File: src/rtl/iob_axis_s_axi_m_write_burst.sv
// AXI-Stream slave to AXI4 write-burst master: buffers stream beats in a FIFO and
// issues INCR bursts, split by max burst length and 4 KB boundaries.
module iob_axis_s_axi_m_write_burst #(
    parameter int AXI_ADDR_W  = 32,
    parameter int AXI_DATA_W  = 32,
    parameter int AXI_LEN_W   = 8,
    parameter int AXI_ID_W    = 1,
    parameter int WLEN_W      = 12,
    parameter int FIFO_ADDR_W = 4,
    parameter int MAX_OUTST   = 2
) (
    input  logic                    clk_i,
    input  logic                    rst_n_i,
    input  logic [AXI_ADDR_W-1:0]   w_addr_i,
    input  logic [WLEN_W-1:0]       w_length_i,
    input  logic [AXI_LEN_W:0]      w_max_len_i,
    input  logic                    w_tlast_mode_i,
    input  logic                    w_start_transfer_i,
    output logic [WLEN_W-1:0]       w_remaining_data_o,
    output logic                    w_busy_o,
    output logic                    w_done_o,
    output logic                    w_error_o,
    input  logic [AXI_DATA_W-1:0]   axis_in_tdata_i,
    input  logic                    axis_in_tlast_i,
    input  logic                    axis_in_tvalid_i,
    output logic                    axis_in_tready_o,
    output logic [AXI_ID_W-1:0]     axi_awid_o,
    output logic [AXI_ADDR_W-1:0]   axi_awaddr_o,
    output logic [AXI_LEN_W-1:0]    axi_awlen_o,
    output logic [2:0]              axi_awsize_o,
    output logic [1:0]              axi_awburst_o,
    output logic [1:0]              axi_awlock_o,
    output logic [3:0]              axi_awcache_o,
    output logic [3:0]              axi_awqos_o,
    output logic                    axi_awvalid_o,
    input  logic                    axi_awready_i,
    output logic [AXI_DATA_W-1:0]   axi_wdata_o,
    output logic [AXI_DATA_W/8-1:0] axi_wstrb_o,
    output logic                    axi_wlast_o,
    output logic                    axi_wvalid_o,
    input  logic                    axi_wready_i,
    input  logic [AXI_ID_W-1:0]     axi_bid_i,
    input  logic [1:0]              axi_bresp_i,
    input  logic                    axi_bvalid_i,
    output logic                    axi_bready_o
);
    localparam int STRB_W  = AXI_DATA_W / 8;
    localparam int BYTE_SH = $clog2(STRB_W);
    localparam int DEPTH   = 2 ** FIFO_ADDR_W;
    localparam int LEN_LIM = (2 ** AXI_LEN_W < DEPTH) ? 2 ** AXI_LEN_W : DEPTH;
    localparam logic [AXI_ADDR_W-1:0] ALIGN_MASK = AXI_ADDR_W'(STRB_W - 1);

    typedef enum logic [2:0] {IDLE, CALC, ADDR, DATA, DRAIN} state_t;
    state_t state;

    logic [AXI_DATA_W:0]    mem [DEPTH];
    logic [FIFO_ADDR_W-1:0] wr_ptr, rd_ptr;
    logic [FIFO_ADDR_W:0]   level, tlast_cnt;
    logic [AXI_DATA_W:0]    head;
    logic                   push, pop, full, empty, head_last;

    logic [AXI_ADDR_W-1:0]  addr;
    logic [WLEN_W-1:0]      remaining;
    logic [AXI_LEN_W:0]     max_len;
    logic [AXI_LEN_W-1:0]   beat;
    logic [2:0]             outst;
    logic                   tlast_mode, pad, aw_fire, w_fire, b_fire, launch, last_pop;
    logic [31:0]            rem32, max32, bnd32, len32;
    logic                   unused_bid;

    assign full             = level == (FIFO_ADDR_W + 1)'(DEPTH);
    assign empty            = level == '0;
    assign axis_in_tready_o = !full;
    assign push             = axis_in_tvalid_i && !full;
    assign head             = mem[rd_ptr];
    assign head_last        = head[AXI_DATA_W];
    assign pop              = w_fire && !pad;
    assign unused_bid       = ^axi_bid_i;

    always_ff @(posedge clk_i) begin
        if (push) mem[wr_ptr] <= {axis_in_tlast_i, axis_in_tdata_i};
    end

    always_ff @(posedge clk_i) begin
        if (!rst_n_i) begin
            wr_ptr    <= '0;
            rd_ptr    <= '0;
            level     <= '0;
            tlast_cnt <= '0;
        end else begin
            if (push) wr_ptr <= wr_ptr + FIFO_ADDR_W'(1);
            if (pop)  rd_ptr <= rd_ptr + FIFO_ADDR_W'(1);
            case ({push, pop})
                2'b10:   level <= level + (FIFO_ADDR_W + 1)'(1);
                2'b01:   level <= level - (FIFO_ADDR_W + 1)'(1);
                default: ;
            endcase
            case ({push && axis_in_tlast_i, pop && head_last})
                2'b10:   tlast_cnt <= tlast_cnt + (FIFO_ADDR_W + 1)'(1);
                2'b01:   tlast_cnt <= tlast_cnt - (FIFO_ADDR_W + 1)'(1);
                default: ;
            endcase
        end
    end

    // Burst length: remaining beats, clamped max length, beats left in the 4 KB page.
    always_comb begin
        rem32 = 32'(remaining);
        max32 = 32'(max_len);
        if (max32 == 32'd0) max32 = 32'd1;
        else if (max32 > 32'(LEN_LIM)) max32 = 32'(LEN_LIM);
        bnd32 = (32'd4096 - 32'(addr[11:0])) >> BYTE_SH;
        len32 = rem32;
        if (max32 < len32) len32 = max32;
        if (bnd32 < len32) len32 = bnd32;
    end

    assign launch   = (outst < 3'(MAX_OUTST)) &&
                      ((32'(level) >= len32) || (tlast_mode && tlast_cnt != '0));
    assign aw_fire  = axi_awvalid_o && axi_awready_i;
    assign w_fire   = axi_wvalid_o && axi_wready_i;
    assign b_fire   = axi_bvalid_i && axi_bready_o;
    assign last_pop = pop && tlast_mode && head_last;

    assign axi_wvalid_o = (state == DATA) && (pad || !empty);
    assign axi_wdata_o  = pad ? '0 : head[AXI_DATA_W-1:0];
    assign axi_wstrb_o  = pad ? '0 : '1;
    assign axi_wlast_o  = (state == DATA) && (beat == axi_awlen_o);

    assign axi_awid_o         = '0;
    assign axi_awsize_o       = 3'(BYTE_SH);
    assign axi_awburst_o      = 2'b01;
    assign axi_awlock_o       = 2'b00;
    assign axi_awcache_o      = 4'b0010;
    assign axi_awqos_o        = 4'b0000;
    assign axi_bready_o       = 1'b1;
    assign w_busy_o           = state != IDLE;
    assign w_remaining_data_o = remaining;

    always_ff @(posedge clk_i) begin
        if (!rst_n_i) begin
            state         <= IDLE;
            addr          <= '0;
            remaining     <= '0;
            max_len       <= '0;
            tlast_mode    <= 1'b0;
            pad           <= 1'b0;
            beat          <= '0;
            outst         <= '0;
            axi_awaddr_o  <= '0;
            axi_awlen_o   <= '0;
            axi_awvalid_o <= 1'b0;
            w_done_o      <= 1'b0;
            w_error_o     <= 1'b0;
        end else begin
            w_done_o <= 1'b0;
            if (b_fire && axi_bresp_i != 2'b00) w_error_o <= 1'b1;
            case ({aw_fire, b_fire})
                2'b10:   outst <= outst + 3'd1;
                2'b01:   outst <= outst - 3'd1;
                default: ;
            endcase
            case (state)
                IDLE: if (w_start_transfer_i) begin
                    w_error_o  <= 1'b0;
                    addr       <= w_addr_i & ~ALIGN_MASK;
                    remaining  <= w_length_i;
                    max_len    <= w_max_len_i;
                    tlast_mode <= w_tlast_mode_i;
                    if (w_length_i == '0) w_done_o <= 1'b1;
                    else state <= CALC;
                end
                CALC: if (launch) begin
                    axi_awaddr_o  <= addr;
                    axi_awlen_o   <= AXI_LEN_W'(len32 - 32'd1);
                    axi_awvalid_o <= 1'b1;
                    beat          <= '0;
                    remaining     <= remaining - WLEN_W'(len32);
                    addr          <= addr + AXI_ADDR_W'(len32 << BYTE_SH);
                    state         <= ADDR;
                end
                ADDR: if (axi_awready_i) begin
                    axi_awvalid_o <= 1'b0;
                    state         <= DATA;
                end
                DATA: if (w_fire) begin
                    beat <= beat + AXI_LEN_W'(1);
                    // Once the packet ends, the rest of this burst is strobe-less padding.
                    if (last_pop) begin
                        pad       <= 1'b1;
                        remaining <= '0;
                    end
                    if (axi_wlast_o) begin
                        pad   <= 1'b0;
                        state <= (remaining != '0 && !last_pop) ? CALC : DRAIN;
                    end
                end
                DRAIN: if (outst == '0) begin
                    w_done_o <= 1'b1;
                    state    <= IDLE;
                end
                default: state <= IDLE;
            endcase
        end
    end
endmodule

File: config.mk
export PLATFORM = asap7
export DESIGN_NAME = iob_axis_s_axi_m_write_burst
export DESIGN_NICKNAME = d
export VERILOG_FILES = /design/src/rtl/iob_axis_s_axi_m_write_burst.sv
export SDC_FILE = /design/constraint.sdc
export NUM_CORES = 1
export LEC_CHECK = 0
export ABC_AREA = 1
export BUFFER_PORTS_ARGS = -buffer_cell BUFx2_ASAP7_75t_R
export CORE_MARGIN = 1.2
export CORE_UTILIZATION = 35
export CORNER = TC
export DETAILED_ROUTE_END_ITERATION = 10
export SYNTH_ARGS = -nofsm -noshare
export SYNTH_HDL_FRONTEND = slang
export SYNTH_SLANG_ARGS = --single-unit
File: constraint.sdc
# times in ps, capacitances in fF
create_clock -name clk_i -period 780 [get_ports clk_i]
set_input_delay 39 -clock clk_i [delete_from_list [all_inputs] [get_ports clk_i]]
set_output_delay 39 -clock clk_i [all_outputs]
set_load 0.5 [all_outputs]
=== Yosys cells after proc, flatten, opt, wreduce, memory -nomap -nowiden ===
Memories as Yosys holds them, arrays and structs flattened. A register that Yosys moved wholly into a read port is not among the register bits.
Cells that the tools add are included.
W data, S select, Z words.

* Register bits: 130
* RAM bits: 528
* Output and inout port bits: 112
* Logic and storage cells: 146
* Memories kept: 1

{| class="wikitable"
|+ Memory list
! memory !! words !! width !! rd ports !! clocked after Yosys merged registers in !! wr ports !! line !! text
|-
| mem || 16 || 33 || 1 || 1 || 1 || 56 || <nowiki>logic [AXI_DATA_W:0] mem [DEPTH];</nowiki>
|}

* Add/subtract/negate cells: 13
* Order comparisons: 5
* Equal/unequal tests: 20
* Multiplexer cells: 45
* Reductions and logical operators: 45

{| class="wikitable"
|+ Operators with widths
! kind !! count
|-
| $mux W32 || 5
|-
| $pmux W32 S2 || 1
|-
| $mux W12 || 4
|-
| $pmux W12 S3 || 1
|-
| $add A32 B32 Y32 || 1
|-
| $ge A5 B32 Y1 || 1
|-
| $lt A30 B32 Y1 || 1
|-
| $lt A32 B12 Y1 || 1
|-
| $mux W3 || 8
|-
| $pmux W5 S2 || 2
|-
| $mux W9 || 2
|-
| $mux W8 || 2
|-
| $ne A2 B2 Y1 const B || 8
|-
| $pmux W8 S2 || 1
|-
| $reduce_bool A2 Y1 || 8
|-
| $pmux W3 S5 || 1
|-
| $logic_and A1 B1 Y1 || 14
|-
| $sub A13 B12 Y14 const A || 1
|-
| $logic_not A12 Y1 || 1
|-
| $mux W1 || 12
|-
| $mux W4 || 3
|-
| $reduce_and A3 Y1 || 4
|-
| $reduce_bool A12 Y1 || 1
|-
| $sub A12 B12 Y12 || 1
|-
| other kinds (28) || 44
|}

=== Longest topological paths before layout ===
Gate-level depths: netlist of run 1.

* Depth after elaboration: 14
* Mapped depth: 29

=== Least setup slack after synthesis of run 1 ===
Ideal clock, no wire load.

* Path type: register to register
* Start: register max_len[0]
* End: register addr[26]
* Setup time: 20.4 ps
* Arrival: 675.8 ps
* Path slack: 83.7 ps
* Stages on the path, launching flop included: 27
* Path buffers: 0
* Period minus slack after synthesis: 696.3 ps
* Cells stage by stage: DFFHQNx1 NAND2x1 OAI21x1 NAND2x1 INVx2 NAND2x2 INVx1 OAI21x1 OAI21x1 AOI21x1 NOR2x2 NAND2x1 NAND3x1 NAND3x1 NOR2x1 AOI21x1 NOR2x1 XOR2x2 INVx1 NAND3x1 OAI21x1 NAND3x1 NOR2x1 AOI21x1 NOR2x1 AND2x2 NOR2x1

* Longest elaborated chain between the ends: 12

{| class="wikitable"
|+ RTL lines
! item !! line !! text
|-
| start: declaration || 64 || <nowiki>logic [AXI_LEN_W:0] max_len;</nowiki>
|-
| start signal: assignment || 168 || <nowiki>max_len <= w_max_len_i;</nowiki>
|-
| $gt A9 B5 Y1 || 111 || <nowiki>else if (max32 > 32'(LEN_LIM)) max32 = 32'(LEN_LIM);</nowiki>
|-
| $mux W9 || 111 ||
|-
| $mux W9 * || 110 || <nowiki>if (max32 == 32'd0) max32 = 32'd1;</nowiki>
|-
| $lt A32 B12 Y1 || 114 || <nowiki>if (max32 < len32) len32 = max32;</nowiki>
|-
| $mux W32 * || 114 ||
|-
| $lt A30 B32 Y1 || 115 || <nowiki>if (bnd32 < len32) len32 = bnd32;</nowiki>
|-
| $mux W32 * || 115 ||
|-
| $ge A5 B32 Y1 || 119 || <nowiki>((32'(level) >= len32) || (tlast_mode && tlast_cnt != '0));</nowiki>
|-
| $logic_or A1 B1 Y1 || 119 ||
|-
| $logic_and A1 B1 Y1 || 118 || <nowiki>assign launch = (outst < 3'(MAX_OUTST)) &&</nowiki>
|-
| $ne A2 B2 Y1 (no source line) || - ||
|-
| $reduce_and A3 Y1 (no source line) || - ||
|-
| end signal: assignment || 166 || <nowiki>addr <= w_addr_i & ~ALIGN_MASK;</nowiki>
|-
| end signal: assignment || 179 || <nowiki>addr <= addr + AXI_ADDR_W'(len32 << BYTE_SH);</nowiki>
|-
| end: declaration || 62 || <nowiki>logic [AXI_ADDR_W-1:0] addr;</nowiki>
|}

Mark *: on every way between the ends. The rest lies on a longest branch, timed or not. The select of a mux whose other input is x is not followed.
A chain may end at the register's enable or synchronous reset.

=== Worst setup path after layout of run 1 ===
* Start: register max_len[3]
* End: register addr[15]

Same word-level chain as after synthesis.

==> flow_metrics.env, run 1 <==
export IMPL_run_status="complete, but fails checks"
export IMPL_violations="max-slew violations"
export IMPL_dr_wl_m4_um=682
export IMPL_stdcell_area_um2=516.1
export IMPL_hold_path_class="input pin to flip-flop"
export IMPL_timing_final_crit_period_ps=743.1
export IMPL_first_pass_iters=4
export IMPL_place_area_um2=481.9
export IMPL_clk_latency_ps=104
export IMPL_max_vdd_ir_drop_v=0.003552
export IMPL_slew_headroom_pct=-22.92
export IMPL_drtIter0Drc=600
export IMPL_fin_util_pct=38.16
export IMPL_std_cell_rows=136
export IMPL_via_per_inst=7.723
export IMPL_hold_violations=0
export IMPL_cp_arrival_ps=836
export IMPL_maxCapViolations=0
export IMPL_grt_max_degree=148
export IMPL_vias=33635
export IMPL_numCtsBuffers=39
export IMPL_ys_ff_latch=655
export IMPL_diodes=0
export IMPL_syn_inst=3797
export IMPL_die_w_um=39.29
export IMPL_worst_pin_slew_ps=393.4
export IMPL_grt_ovfl_total=0
export IMPL_wirelength_m2_um=4895
export IMPL_antenna_left=0
export IMPL_setup_viol=0
export IMPL_dp_hpwl_um=6137
export IMPL_htreeDepth=2
export IMPL_required_ps=872
export IMPL_cp_start_kind="flip-flop"
export IMPL_synth_ff_type="DFFHQNx1"
export IMPL_grt_pass1_wl_um=16400
export IMPL_timing_fmax_mhz=1346
export IMPL_initial_core_util_pct=35.23
export IMPL_synth_area_um2=476.4
export IMPL_endpoint_kind="flip-flop"
export IMPL_track_usage_pct=8.245
export IMPL_core_um2=1352
export IMPL_drive_gt1_share_pct=32.26
export IMPL_ys_warnings_count=1
export IMPL_powerDensity_nw_per_um2=6430
export IMPL_dieArea_um2=1544
export IMPL_ys_types=42
export IMPL_postRouteWirelength_um=10980
export IMPL_clockBufferDepth=3
export IMPL_place_congestion=0.5642
export IMPL_crit_type="flip-flop to flip-flop"
export IMPL_wl_m3_um=5187
export IMPL_area_growth_pct=8.331
export IMPL_maxSlewViolCount=114
export IMPL_remaining_drc_errors=0
export IMPL_p_leak_nw=509.8
export IMPL_ios=209
export IMPL_period_share_pct=95.26
export IMPL_ctsRootBufferMaster="BUFx8"
export IMPL_wl_per_cell_um=2.520
export IMPL_postSynth_asyncResetShare_pct=0
export IMPL_grt_pass1_vias=29718
export IMPL_worst_clock_skew_ps=12.86
export IMPL_seq_area_frac_synth_pct=40.09
export IMPL_cts_sinks=655
export IMPL_clkSlewWorstSetupHoldPaths_ps=17
export IMPL_syn_area_per_cell_um2=0.1255
export IMPL_fin_nets=4087
export IMPL_die_h_um=39.29
export IMPL_portBuffers=186
export IMPL_crit_path_max_fanout=37
export IMPL_cts_tree="built"
## state kept, by name (all words and copies together) (netlist names), named ones only
name                cells
axi_awaddr_o           30
rd_ptr                  4
tlast_mode              1
max_len                 9
w_done_o                1
state                   3
axi_awvalid_o           1
level                   5
tlast_cnt               5
outst                   3
w_error_o               1
mem                   528
wr_ptr                  4
beat                    8
pad                     1
addr                   30
w_remaining_data_o     12
axi_awlen_o             5
## cells in the final DEF (no fill, tap or decap), types with 6 or more instances in the layout
| cell type | instances |
|---|---|
| AND2x2 | 57 |
| DFFHQNx1 | 651 |
| AND4x1 | 9 |
| AOI21x1 | 113 |
| OR3x1 | 10 |
| XOR2x2 | 24 |
| BUFx3 | 36 |
| AOI22x1 | 11 |
| OR4x1 | 6 |
| AO221x1 | 6 |
| BUFx10 | 8 |
| OA211x2 | 7 |
| NOR2x1 | 119 |
| BUFx4f | 8 |
| NAND2x1 | 650 |
| INVx1 | 181 |
| BUFx6f | 21 |
| AND3x1 | 43 |
| BUFx16f | 34 |
| NOR3x1 | 11 |
| NAND3x1 | 20 |
| INVx2 | 11 |
| AOI211x1 | 10 |
| FAx1 | 7 |
| NAND2x2 | 8 |
| OAI21x1 | 70 |
| OA21x2 | 641 |
| AO21x1 | 769 |
| TIELOx1 | 15 |
| BUFx2 | 405 |
## repair_timing
| action | CTS | global route |
|---|---|---|
| hold endpoints to repair | 591 | 0 |
| endpoints found under the setup margin | 0 | 33 |
| hold buffers | 213 | 0 |
| setup buffers | 0 | 9 |
| resized for setup | 0 | 3 |
## worst max-delay path, stage by stage, from the launching register on
cell	delay (ps)
DFFHQNx1	63
NAND2x1	25
OAI21x1	26
NAND2x1	27
NOR2x1	22
NAND2x1	19
NAND3x1	15
INVx1	14
AOI21x1	13
OAI21x1	36
NAND2x2	26
NAND2x1	30
AND3x1	35
NOR3x1	19
INVx1	24
AOI21x1	28
NAND2x1	32
NAND2x2	29
XOR2x1	33
NAND2x1	17
OAI21x1	12
AOI21x1	17
OAI21x1	30
NAND2x2	30
BUFx10	40
AOI21x1	19
NAND2x1	18
AOI21x1	11
## cell usage after synthesis (2+ instances only)
| master | count | area share (%) |
|---|---|---|
| OR2x2 | 2 | 0.037 |
| AOI21x1 | 112 | 2.7 |
| OR3x1 | 10 | 0.18 |
| FAx1 | 7 | 0.30 |
| BUFx2 | 313 | 4.8 |
| XOR2x1 | 2 | 0.073 |
| OA21x2 | 641 | 14 |
| AOI211x1 | 10 | 0.37 |
| OAI22x1 | 2 | 0.061 |
| AND5x1 | 4 | 0.098 |
| NOR2x1 | 119 | 2.2 |
| NAND3x1 | 20 | 0.67 |
| AND4x1 | 9 | 0.19 |
| DFFHQNx1 | 655 | 40 |
| INVx2 | 6 | 0.073 |
| AO21x1 | 769 | 14 |
| AOI22x1 | 11 | 0.34 |
| NOR3x1 | 11 | 0.37 |
| OR4x1 | 6 | 0.13 |
| BUFx4 | 2 | 0.043 |
| OAI21x1 | 70 | 1.7 |
| NAND2x2 | 8 | 0.24 |
| BUFx3 | 9 | 0.17 |
| BUFx4f | 4 | 0.098 |
| XOR2x2 | 24 | 0.81 |
| NOR2x2 | 2 | 0.061 |
| BUFx6f | 2 | 0.061 |
| AO32x1 | 3 | 0.073 |
| OA211x2 | 7 | 0.17 |
| XNOR2x2 | 4 | 0.13 |
| AND2x2 | 57 | 1.0 |
| NAND2x1 | 650 | 12 |
| AND3x1 | 44 | 0.81 |
| INVx1 | 188 | 1.7 |
| OR5x1 | 2 | 0.049 |
| AO221x1 | 6 | 0.18 |
## stage by stage
step	instances	hold WS [ps]	worst slack, ps	power (mW)	TNS (ps)
finish	4355	6.684	36.93	3.318	0
global route	4355	2.252	-1.661	3.423	-2.889
CTS	4345	0.02021	13.95	3.318	0
detailed placement	4060	58.94	15.21	2.513	0
global placement	4060	58.80	26.21	2.508	0
floorplan	3814	46.66	83.74	2.357	0
## cell type report
cell class	instances	area (µm²)
tap	341	9.944
tie	19	0.8311
fill	6495	836.2
sequential	655	191.1
timing repair buffer	458	35.71
clock inverter	12	2.785
clock buffer	60	14.81
inverter	195	8.835
multi-input combinational	2615	252.1
## path summary, 6_finish.rpt
check	startpoint	end	slack (ps)	cells past startpoint
hold reg to reg	beat[1]	beat[1]	60	1
setup / recovery	max_len[3]	addr[15]	37	27
setup reg to reg	max_len[3]	addr[15]	37	27
hold / removal	rst_n_i	addr[8]	7	3
## cells by family (layout without fill, tap and decap cells)
family,count (synthesis),in the layout,share of synthesized area (%)
adders and majority gates,8,8,0.3275
buffers and inverters,526,725,7.002
AOI/OAI and AO/OA,1632,1633,33.53
DFF,655,655,40.09
xor gates and xnor gates,30,30,1.016
other,2,19,0.01836
and+or+nand+nor,944,944,18.01
## power by group
part	total [mW]	switching (mW)	internal, mW
Combinational	1.22	0.684	0.537
Clock	0.789	0.382	0.407
Sequential	1.31	0.0956	1.21
Total	3.32	1.16	2.16
## per-layer routing
metal	up-vias	global-route usage, %	share of wire [%]
M1	13044	-	-
M2	19122	21.06	45
M3	1286	16.48	47
M4	183	1.304	6.2
M5	0	1.182	1.9
M6	0	0	0
M7	-	0	0
Note: power is estimated with default switching activity, not from simulation.
==> run 2, diff against run 1 <==
--- a/config.mk
+++ b/config.mk
@@ -8,9 +8,10 @@
 export ABC_AREA = 1
 export BUFFER_PORTS_ARGS = -buffer_cell BUFx2_ASAP7_75t_R
 export CORE_MARGIN = 1.2
-export CORE_UTILIZATION = 35
+export CORE_UTILIZATION = 60
 export CORNER = TC
 export DETAILED_ROUTE_END_ITERATION = 10
+export PLACE_DENSITY = 0.81
 export SYNTH_ARGS = -nofsm -noshare
 export SYNTH_HDL_FRONTEND = slang
 export SYNTH_SLANG_ARGS = --single-unit
==> flow_metrics.env, run 2 (synthesized netlist as in run 1, its figures left out) <==
export IMPL_run_status="complete, no violations"
export IMPL_cts_tree="built"
export IMPL_via_per_inst=7.912
export IMPL_clkSlewWorstSetupHoldPaths_ps=19
export IMPL_dr_wl_m4_um=1052
export IMPL_first_pass_iters=4
export IMPL_portBuffers=186
export IMPL_powerDensity_nw_per_um2=6485
export IMPL_timing_final_crit_period_ps=761.3
export IMPL_worst_clock_skew_ps=10.79
export IMPL_p_leak_nw=502.8
export IMPL_grt_pass1_vias=29762
export IMPL_m2_usage_pct=30.79
export IMPL_worst_pin_slew_ps=290.3
export IMPL_dp_hpwl_um=5818
export IMPL_hold_violations=0
export IMPL_cp_arrival_ps=848
export IMPL_timing_fmax_mhz=1314
export IMPL_instances_no_fill=4205
export IMPL_cpPeakStageDelay_ps=65
export IMPL_diodes=0
export IMPL_die_h_um=30.58
export IMPL_die_w_um=30.58
export IMPL_final_common_cell="AO21x1"
export IMPL_initial_core_util_pct=60.89
export IMPL_area_growth_pct=6.522
export IMPL_drive_gt1_share_pct=31.14
export IMPL_maxCapViolations=0
export IMPL_clockBufferDepth=3
export IMPL_hold_path_class="input pin to flip-flop"
export IMPL_std_cell_rows=103
export IMPL_reg_top3="mem (528), addr (30), axi_awaddr_o (30)"
export IMPL_core_um2=782.4
export IMPL_dp_slack_ps=26.79
export IMPL_grt_ovfl_total=0
export IMPL_cp_start_kind="flip-flop"
export IMPL_use_m3_pct=25.92
export IMPL_holdWs_ps=4.187
export IMPL_htreeDepth=2
export IMPL_clk_latency_ps=96
export IMPL_remaining_drc_errors=0
export IMPL_max_vdd_ir_drop_v=0.003202
export IMPL_maxSlewViolCount=0
export IMPL_fin_ws_ps=18.73
export IMPL_busiest_layer="M2"
export IMPL_cts_sinks=655
export IMPL_place_area_um2=479.1
export IMPL_tns_ps=0
export IMPL_postRouteWirelength_um=10000
export IMPL_period_share_pct=97.60
export IMPL_wl_m3_um=4887
export IMPL_critPathSlowestCell="DFFHQNx1"
export IMPL_endpoint_kind="flip-flop"
export IMPL_track_usage_pct=12.48
export IMPL_slew_headroom_pct=9.292
export IMPL_setup_viol=0
export IMPL_dieArea_um2=935.0
export IMPL_numCtsBuffers=36
export IMPL_antenna_left=0
export IMPL_wl_per_cell_um=2.379
export IMPL_ios=209
export IMPL_fin_nets=4024
export IMPL_largest_reg_flops=528
export IMPL_place_congestion=0.5576
export IMPL_crit_type="flip-flop to flip-flop"
export IMPL_gr_usage_m4_pct=1.918
export IMPL_drtIter0Drc=844
export IMPL_crit_path_max_fanout=21
export IMPL_vias=33271
export IMPL_stdcell_area_um2=507.5
export IMPL_grt_max_degree=155
export IMPL_crit_top_cell="OAI21x1"
export IMPL_rsz0062_at_grt="true"
export IMPL_final_cell_mix="AO21x1, DFFHQNx1, NAND2x1"
export IMPL_required_ps=867
export IMPL_grt_pass1_wl_um=15420
export IMPL_place_inst=3984
export IMPL_wirelength_m2_um=3833
export IMPL_ctsRootBufferMaster="BUFx8"
export IMPL_max_flop_register="mem"
## run 2: changes by cell type in the layout (fill, tap and decap cells not counted), sizes merged
cell / previous run / this run
BUF: 518 / 459
CKINVDC: 5 / 1
INV: 202 / 199
AOI21: 113 / 112
## run 2: critical path: cells and delay by family (launching register included)
kind,cells,cell delay [ps]
AOI/OAI and AO/OA,13,291
and+or+nand+nor,9,210
buffers and inverters,8,174
DFF,1,65
## run 2: power breakdown
| group | internal [mW] | switching (mW) | total (mW) | leakage (nW) |
|---|---|---|---|---|
| logic | 0.523 | 0.671 | 1.19 | 335 |
| clock network | 0.431 | 0.353 | 0.785 | 25.3 |
| registers | 1.21 | 0.0999 | 1.31 | 142 |
| total | 2.17 | 1.12 | 3.29 | 503 |
## run 2: path summary, 6_finish.rpt
path / startpoint / endpoint / depth (start not counted) / slack, ps
worst max register to register: max_len[0] / addr[23] / 30 / 19
worst min register to register: addr[14] / addr[14] / 1 / 59
worst min-delay path: axis_in_tdata_i[29] / mem[0][29] / 3 / 4
worst max-delay path: max_len[0] / addr[23] / 30 / 19
## run 2: per-layer routing
| layer | share of wire, % | up-vias |
|---|---|---|
| M3 | 49 | 1884 |
| M1 | - | 12912 |
| M2 | 38 | 18278 |
| M5 | 2.3 | 0 |
| M7 | 0 | - |
| M4 | 11 | 197 |
| M6 | 0 | 0 |
## run 2: area by class of cell
cell class	count	area [µm²]
Inverter	195	8.850
Sequential cell	655	191.1
Timing Repair Buffer	399	30.33
Fill cell	4091	274.9
Tie cell	19	0.8311
Clock buffer	60	15.92
Multi-Input combinational cell	2614	252.2
Tap cell	258	7.523
Clock inverter	5	0.7436
## run 2: timing repair
action / in CTS / in global routing
hold buffers: 146 / 4
endpoints found under the setup margin: 0 / 23
setup buffers: 0 / 6
gates resized for setup: 0 / 5
endpoints found under the hold margin: 598 / 4
## run 2: stage by stage
stage                     utilization (%)  power [mW]
final                               64.86       3.291
after global routing                64.86       3.377
after CTS                           64.72       3.286
after detailed placement            61.23       2.508
after global placement              61.23       2.497
after floorplan                         -       2.357
